$ cat src/rtl/gmii_rx_deframer_if.sv
// gmii_rx_deframer_if
//   Bundles the GMII receive byte stream and the deframed output stream
//   for gmii_rx_deframer.
//   slave  : deframer side (consumes gmii_*, drives m_*)
//   master : environment side (drives gmii_*, consumes m_*)
// Signals:
//   gmii_dv_i   data valid from the MAC TX side
//   gmii_d_i    data byte, sampled while gmii_dv_i=1
//   m_data_o    frame byte, valid while m_valid_o=1
//   m_valid_o   one-cycle strobe per output byte
//   m_sof_o     first byte of frame (DA byte 0)
//   m_eof_o     last non-FCS byte of frame
//   m_err_o     with m_eof_o: frame is bad (CRC, runt or oversize)
interface gmii_rx_deframer_if;
  logic       gmii_dv_i;
  logic [7:0] gmii_d_i;
  logic [7:0] m_data_o;
  logic       m_valid_o;
  logic       m_sof_o;
  logic       m_eof_o;
  logic       m_err_o;

  modport slave (
    input  gmii_dv_i, gmii_d_i,
    output m_data_o, m_valid_o, m_sof_o, m_eof_o, m_err_o
  );

  modport master (
    output gmii_dv_i, gmii_d_i,
    input  m_data_o, m_valid_o, m_sof_o, m_eof_o, m_err_o
  );
endinterface

$ cat src/rtl/gmii_rx_deframer.sv
// gmii_rx_deframer
//   Receive-side deframer. Strips preamble/SFD, holds back and removes the
//   4-byte FCS through a 5-deep delay line, checks length (MIN_LEN..MAX_LEN,
//   DA through FCS) and optionally CRC-32, and flags frame boundaries/errors.
//   Keeps wrapping 16-bit good/bad frame counters.
// Configuration macro:
//   GMII_RX_CRC_CHECK_EN  defined: CRC-32 checked and reported in m_err_o.
//                         undefined: no CRC logic, only runt/oversize flagged.
// Ports:
//   clk_i            clock, rising edge
//   rst_n_i          asynchronous active-low reset
//   bus              gmii_rx_deframer_if.slave (GMII in, frame stream out)
//   frame_ok_cnt_o   good frame counter (wraps)
//   frame_err_cnt_o  bad/dropped frame counter (wraps)
module gmii_rx_deframer #(
  parameter int unsigned MIN_LEN = 64,
  parameter int unsigned MAX_LEN = 1518
) (
  input  logic                 clk_i,
  input  logic                 rst_n_i,
  gmii_rx_deframer_if.slave    bus,
  output logic [15:0]          frame_ok_cnt_o,
  output logic [15:0]          frame_err_cnt_o
);

  typedef enum logic [1:0] {
    S_IDLE,
    S_PREAMBLE,
    S_DATA,
    S_DROP
  } state_e;

  localparam logic [7:0]  PRE_B = 8'h55;
  localparam logic [7:0]  SFD_B = 8'hD5;
  localparam logic [10:0] MIN_L = 11'(MIN_LEN);
  localparam logic [10:0] MAX_L = 11'(MAX_LEN);

  state_e          state_q, state_d;
  // Set by reset; a frame already in flight when reset releases is dropped.
  logic            first_q;
  // Delay line: entry 0 is the oldest byte.
  logic [4:0][7:0] line_q, line_d;
  logic [2:0]      fill_q, fill_d;
  logic [10:0]     len_q, len_d;
  logic            sof_pend_q, sof_pend_d;

  logic [7:0]      data_q, data_d;
  logic            valid_q, valid_d;
  logic            sof_q, sof_d;
  logic            eof_q, eof_d;
  logic            err_q, err_d;
  logic [15:0]     ok_cnt_q, ok_cnt_d;
  logic [15:0]     err_cnt_q, err_cnt_d;

  logic            len_bad;
  logic            crc_bad;

  wire             dv = bus.gmii_dv_i;
  wire  [7:0]      db = bus.gmii_d_i;

`ifdef GMII_RX_CRC_CHECK_EN
  localparam logic [31:0] CRC_RESIDUE = 32'hDEBB20E3;

  logic [31:0] crc_q, crc_d;

  // Reflected CRC-32 (0x04C11DB7 bit-reversed), one byte LSB first.
  function automatic logic [31:0] crc32_byte(input logic [31:0] c,
                                             input logic [7:0]  b);
    logic [31:0] r;
    r = c ^ {24'd0, b};
    for (int unsigned i = 0; i < 8; i++) begin
      r = r[0] ? ((r >> 1) ^ 32'hEDB88320) : (r >> 1);
    end
    return r;
  endfunction

  assign crc_bad = (crc_q != CRC_RESIDUE);

  always_ff @(posedge clk_i or negedge rst_n_i) begin
    if (!rst_n_i) crc_q <= '0;
    else          crc_q <= crc_d;
  end
`else
  assign crc_bad = 1'b0;
`endif

  assign len_bad = (len_q < MIN_L) || (len_q > MAX_L);

  // State register
  always_ff @(posedge clk_i or negedge rst_n_i) begin
    if (!rst_n_i) state_q <= S_IDLE;
    else          state_q <= state_d;
  end

  // Next-state logic
  always_comb begin
    state_d = state_q;
    case (state_q)
      S_IDLE: begin
        if (dv) begin
          if (first_q)           state_d = S_DROP;
          else if (db == PRE_B)  state_d = S_PREAMBLE;
          else if (db == SFD_B)  state_d = S_DATA;
          else                   state_d = S_DROP;
        end
      end
      S_PREAMBLE: begin
        if (!dv)                 state_d = S_IDLE;
        else if (db == SFD_B)    state_d = S_DATA;
        else if (db != PRE_B)    state_d = S_DROP;
      end
      S_DATA:  if (!dv) state_d = S_IDLE;
      S_DROP:  if (!dv) state_d = S_IDLE;
      default:          state_d = S_IDLE;
    endcase
  end

  // Output and datapath next-state logic
  always_comb begin
    line_d     = line_q;
    fill_d     = fill_q;
    len_d      = len_q;
    sof_pend_d = sof_pend_q;
    data_d     = '0;
    valid_d    = 1'b0;
    sof_d      = 1'b0;
    eof_d      = 1'b0;
    err_d      = 1'b0;
    ok_cnt_d   = ok_cnt_q;
    err_cnt_d  = err_cnt_q;
`ifdef GMII_RX_CRC_CHECK_EN
    crc_d      = crc_q;
`endif
    case (state_q)
      S_IDLE, S_PREAMBLE: begin
        if (state_d == S_DATA) begin
          line_d     = '0;
          fill_d     = '0;
          len_d      = '0;
          sof_pend_d = 1'b1;
`ifdef GMII_RX_CRC_CHECK_EN
          crc_d      = '1;
`endif
        end else if (state_d == S_DROP && !first_q) begin
          // Fragment left over from a reset abort is not counted as a frame.
          err_cnt_d = err_cnt_q + 16'd1;
        end
      end
      S_DATA: begin
        if (dv) begin
          len_d = (len_q == '1) ? len_q : len_q + 11'd1;
`ifdef GMII_RX_CRC_CHECK_EN
          crc_d = crc32_byte(crc_q, db);
`endif
          if (fill_q == 3'd5) begin
            data_d     = line_q[0];
            valid_d    = 1'b1;
            sof_d      = sof_pend_q;
            sof_pend_d = 1'b0;
            line_d     = {db, line_q[4:1]};
          end else begin
            line_d[fill_q] = db;
            fill_d         = fill_q + 3'd1;
          end
        end else begin
          // dv fall: the four newest bytes are the FCS and are discarded.
          if (fill_q == 3'd5) begin
            data_d  = line_q[0];
            valid_d = 1'b1;
            sof_d   = sof_pend_q;
            eof_d   = 1'b1;
            err_d   = len_bad || crc_bad;
            if (len_bad || crc_bad) err_cnt_d = err_cnt_q + 16'd1;
            else                    ok_cnt_d  = ok_cnt_q + 16'd1;
          end else begin
            err_cnt_d = err_cnt_q + 16'd1;
          end
          line_d     = '0;
          fill_d     = '0;
          sof_pend_d = 1'b0;
        end
      end
      default: ;
    endcase
  end

  always_ff @(posedge clk_i or negedge rst_n_i) begin
    if (!rst_n_i) begin
      first_q    <= 1'b1;
      line_q     <= '0;
      fill_q     <= '0;
      len_q      <= '0;
      sof_pend_q <= 1'b0;
      data_q     <= '0;
      valid_q    <= 1'b0;
      sof_q      <= 1'b0;
      eof_q      <= 1'b0;
      err_q      <= 1'b0;
      ok_cnt_q   <= '0;
      err_cnt_q  <= '0;
    end else begin
      first_q    <= 1'b0;
      line_q     <= line_d;
      fill_q     <= fill_d;
      len_q      <= len_d;
      sof_pend_q <= sof_pend_d;
      data_q     <= data_d;
      valid_q    <= valid_d;
      sof_q      <= sof_d;
      eof_q      <= eof_d;
      err_q      <= err_d;
      ok_cnt_q   <= ok_cnt_d;
      err_cnt_q  <= err_cnt_d;
    end
  end

  assign bus.m_data_o    = data_q;
  assign bus.m_valid_o   = valid_q;
  assign bus.m_sof_o     = sof_q;
  assign bus.m_eof_o     = eof_q;
  assign bus.m_err_o     = err_q;
  assign frame_ok_cnt_o  = ok_cnt_q;
  assign frame_err_cnt_o = err_cnt_q;

endmodule

$ cat src/flat_wrapper.sv
// flat-port wrapper written by rule: the top's interface ports become plain ports
module gmii_rx_deframer_flat 
#(
  parameter int unsigned MIN_LEN = 64,
  parameter int unsigned MAX_LEN = 1518
)
  (clk_i, rst_n_i, frame_ok_cnt_o, frame_err_cnt_o, bus_gmii_dv_i, bus_gmii_d_i, bus_m_data_o, bus_m_valid_o, bus_m_sof_o, bus_m_eof_o, bus_m_err_o);
  gmii_rx_deframer_if bus_i ();
  input  logic clk_i;
  input  logic rst_n_i;
  output logic [15:0] frame_ok_cnt_o;
  output logic [15:0] frame_err_cnt_o;
  input wire logic [$bits(bus_i.gmii_dv_i)-1:0] bus_gmii_dv_i;
  input wire logic [$bits(bus_i.gmii_d_i)-1:0] bus_gmii_d_i;
  output wire logic [$bits(bus_i.m_data_o)-1:0] bus_m_data_o;
  output wire logic [$bits(bus_i.m_valid_o)-1:0] bus_m_valid_o;
  output wire logic [$bits(bus_i.m_sof_o)-1:0] bus_m_sof_o;
  output wire logic [$bits(bus_i.m_eof_o)-1:0] bus_m_eof_o;
  output wire logic [$bits(bus_i.m_err_o)-1:0] bus_m_err_o;
  assign bus_i.gmii_dv_i = bus_gmii_dv_i;
  assign bus_i.gmii_d_i = bus_gmii_d_i;
  assign bus_m_data_o = bus_i.m_data_o;
  assign bus_m_valid_o = bus_i.m_valid_o;
  assign bus_m_sof_o = bus_i.m_sof_o;
  assign bus_m_eof_o = bus_i.m_eof_o;
  assign bus_m_err_o = bus_i.m_err_o;
  gmii_rx_deframer #(.MIN_LEN(MIN_LEN), .MAX_LEN(MAX_LEN)) u_core (.clk_i(clk_i), .rst_n_i(rst_n_i), .bus(bus_i), .frame_ok_cnt_o(frame_ok_cnt_o), .frame_err_cnt_o(frame_err_cnt_o));
endmodule
$ cat config.mk
export PLATFORM = asap7
export DESIGN_NAME = gmii_rx_deframer_flat
export DESIGN_NICKNAME = d
export VERILOG_FILES = /design/src/rtl/gmii_rx_deframer_if.sv /design/src/rtl/gmii_rx_deframer.sv /design/src/flat_wrapper.sv
export SDC_FILE = /design/constraint.sdc
export NUM_CORES = 1
export LEC_CHECK = 0
export ABC_AREA = 1
export BUFFER_PORTS_ARGS = -buffer_cell BUFx4_ASAP7_75t_R
export CAP_MARGIN = 20
export CORE_MARGIN = 1.2
export CORE_UTILIZATION = 40
export CORNER = WC
export DETAILED_ROUTE_END_ITERATION = 8
export SLEW_MARGIN = 20
export SYNTH_ARGS = -nofsm -noshare
export SYNTH_HDL_FRONTEND = slang
export SYNTH_SLANG_ARGS = --single-unit
$ cat constraint.sdc
# times in ps, capacitances in fF
create_clock -name clk_i -period 410 [get_ports clk_i]
set_input_delay 41 -clock clk_i [delete_from_list [all_inputs] [get_ports clk_i]]
set_output_delay 41 -clock clk_i [all_outputs]
set_load 1 [all_outputs]
==> impl_metrics.csv <==
group,metric,value,unit
die,chipHeight,16.7,um
status,violations,"setup timing",
detailed_routing,vias,5488,
cts,htreeDepth,3,
power,worst_ir_drop_vdd,1.98,mV
cts,cts_sinks,102,
timing,period_share,107,%
place,dp_slack,-22.6,ps
timing,rsz0062_at_grt,"true",
timing,final_hold_viol_count,0,
final_layout,antenna_cells,0,
synthesis,yosysWarningCount,1,
timing,slew_viol_final,0,
setup_path,cp_top_family,"simple AND/OR/NAND/NOR gates",
final_layout,fin_cells,904,
setup_path,startpoint_type,"flop",
place,post-dp-hpwl,1180,um
synthesis,yosysTopAreaCell,"DFFASRHQNx1",
synthesis,async_flop_share,100,%
detailed_routing,via_per_inst,6.07,
place,place_inst,875,
synthesis,synth_top_area_share,47.3,%
power,power.switching,0.000188,W
detailed_routing,wl_per_cell,1.65,um
die,num_rows,52,
global_routing,track_usage,6.96,%
timing,slew_headroom,56.8,%
detailed_routing,antenna_left,0,
global_routing,grt_pass1_wl,2570,um
global_routing,grt_max_degree,41,
timing,setup_viol,63,
final_layout,synthToLayoutAreaGrowth,29.2,%
cts,root_buffer,"BUFx4",
cts,cts_tree,"built",
place,placedInstanceArea,102,um^2
power,swShare,37.1,%
detailed_routing,drc,0,
timing,finalSetupTns,-774,ps
final_layout,stdcell_area,106,um^2
timing,tightest_slew,138,ps
synthesis,synth_cells,544,
synthesis,synth.distinct_cells,32,
global_routing,grt_pass1_vias,5360,
timing,max_freq,2.29,GHz
synthesis,syn_area_per_cell,0.150,um^2
final_layout,drive_gt1_share,36.8,%
synthesis,yosysSeqAreaShare,47.3,%
die,coreArea,199,um^2
power,leakagePower,1220,nW
cts,cts_buffers,9,
setup_path,crit_chain,"NAND2x2, NOR2x1, NAND2x1, BUFx6f, OAI21x1, INVx1, NAND3x1, AOI21x1, BUFx6f, NAND2x1, AND2x2",
setup_path,required,479,ps
die,die_x,16.7,um
timing,fin_worst_skew,8.11,ps
power,pwr_density_cell,4810,nW/um^2
die,die_area,279,um^2
synthesis,ys.flop_type,"DFFASRHQNx1",
timing,layout_setup_ws,-26.9,ps
power,combinationalPowerShare,35.1,%
timing,finalCriticalPeriod,437,ps
setup_path,crit_path_end_kind,"flop",
setup_path,crit_path_max_fanout,10,
flow_run,cap_violations,0,
die,io_pins,55,
power,intPower,0.000318,W
synthesis,synth_area,81.7,um^2
setup_path,worstSetupPathType,"flop to flop",
detailed_routing,drt_pass1_iterations,4,
final_layout,final_util,52.9,%
power,clock_power_share,24.0,%
status,outcome,"complete, but fails checks",
cts,clk_latency,97,ps
setup_path,slowest_delay,116,ps
synthesis,yosysMostFrequentCell,"DFFASRHQNx1",
place,io_buffers,54,
setup_path,crit_arrival,506,ps
synthesis,ys_seq_elements,102,
detailed_routing,finalWirelength,1490,um
power,seqPwrFrac,40.9,%
final_layout,num-nets-final,807,
global_routing,grt_remaining_overflow,0,
place,place.gp.congestion,0.541,
setup_path,critPathBufInv,3,
synthesis,ys_top_cells_by_count,"DFFASRHQNx1, INVx1, OAI21x1, NAND2x1, NOR2x1",
cts,clk_pin_slew_worst_paths,43,ps
cts,clockBufferDepth,2,
min_path,min_path_type,"input pin to async pin",
setup_path,critPathSlowestCell,"DFFASRHQNx1",
detailed_routing,dr.first_iter.drc_count,92,
die,initial_core_util,41.0,%
synthesis,yosys-top-cells-area,"DFFASRHQNx1, OAI21x1, NAND2x1, OA22x2, NOR2x1",
flip-flops by register name (all words and copies together) (netlist names):
| signal | flops |
|---|---|
| u_core.bus.m_eof_o | 1 |
| u_core.state_q | 2 |
| u_core.frame_err_cnt_o | 16 |
| u_core.sof_pend_q | 1 |
| u_core.len_q | 11 |
| u_core.fill_q | 3 |
| u_core.bus.m_data_o | 8 |
| u_core.first_q | 1 |
| u_core.bus.m_sof_o | 1 |
| u_core.bus.m_valid_o | 1 |
| u_core.line_q | 40 |
| u_core.frame_ok_cnt_o | 16 |
| u_core.bus.m_err_o | 1 |
timing repair:
action / CTS / global route
endpoints found under the hold margin: 40 / 0
setup buffers: 10 / 0
hold buffers: 4 / 0
endpoints found under the setup margin: 79 / 88
pin swaps: 16 / 2
logic make-up after synthesis:
group / share of synthesized area, %
and+or+nand+nor: 21.0
AOI/OAI and AO/OA: 21.6
other: 0.107
buffers and inverters: 6.84
xor gates and xnor gates: 3.14
DFF: 47.3
power by group through the flow:
stage	registers [W]	logic (W)	clock network [W]
2_1_floorplan	0.000216	0.000106	0
3_3_place_gp	0.000213	0.000172	0
3_5_place_dp	0.000213	0.000174	0
4_1_cts	0.000208	0.000179	0.000124
5_1_grt	0.000210	0.000189	0.000133
6_report	0.000208	0.000178	0.000122
layout make-up:
cell class                      count  area [um^2]
Clock buffer                       11         1.20
Clock inverter                      4        0.583
Fill cell                        1028         93.9
Inverter                           90         4.16
Multi-Input combinational cell    334         38.9
Sequential cell                   102         38.7
Tap cell                          104         3.03
Tie cell                          103         4.51
Timing Repair Buffer              156         14.5
worst reg2reg max path, stage by stage (launching register included):
cell and delay (ps):
DFFASRHQNx1 116, NAND2x2 25, NOR2x1 20, NAND2x1 23, BUFx6f 32, OAI21x1 25
INVx1 26, NAND3x1 24, AOI21x1 19, BUFx6f 40, NAND2x1 27, AND2x2 32
cells in the final DEF (no fill, tap or decap), drive strengths merged:
| master | count |
|---|---|
| OA22 | 32 |
| AOI21 | 21 |
| CKINVDC | 1 |
| TIELO | 1 |
| OAI21 | 67 |
| XOR2 | 15 |
| INV | 93 |
| OR3 | 5 |
| NOR3 | 3 |
| BUF | 167 |
| NAND2 | 69 |
| OAI22 | 10 |
| TIEHI | 102 |
| OA21 | 4 |
| AND3 | 16 |
| OR2 | 1 |
| NOR2 | 51 |
| DFFASRHQN | 102 |
| AND2 | 20 |
| AO21 | 10 |
| AND4 | 2 |
| NAND3 | 7 |
| XNOR2 | 1 |
layer usage:
layer	global-route usage (%)	wire length, um	part of all wire [%]	vias up
M7	0	0	0	-
M2	16.1	602	40	3088
M4	1.39	82	5.5	40
M5	1.95	35	2.3	0
M6	0	0	0	0
M3	14.4	773	52	213
M1	-	-	-	2147
metrics by stage:
stage          total power [W]  hold WS (ps)
2_1_floorplan         0.000322         -1.84
5_1_grt               0.000531          3.93
3_3_place_gp          0.000385          80.9
3_5_place_dp          0.000388          81.5
6_report              0.000507          8.46
4_1_cts               0.000511          4.48
path summary, 6_finish.rpt:
kind                                    from                        end  slack, ps  cells past startpoint
max                        u_core.state_q[1]  u_core.frame_err_cnt_o[9]        -27                     11
max reg2reg                u_core.state_q[1]  u_core.frame_err_cnt_o[9]        -27                     11
max in group asynchronous            rst_n_i          u_core.line_q[26]        299                      5
min in group clk_i             bus_gmii_dv_i          u_core.state_q[1]         33                      4
min                                  rst_n_i             u_core.first_q          8                      4
min reg2reg                u_core.line_q[26]          u_core.line_q[26]         80                      1
Power figures use the tool's default switching activity.
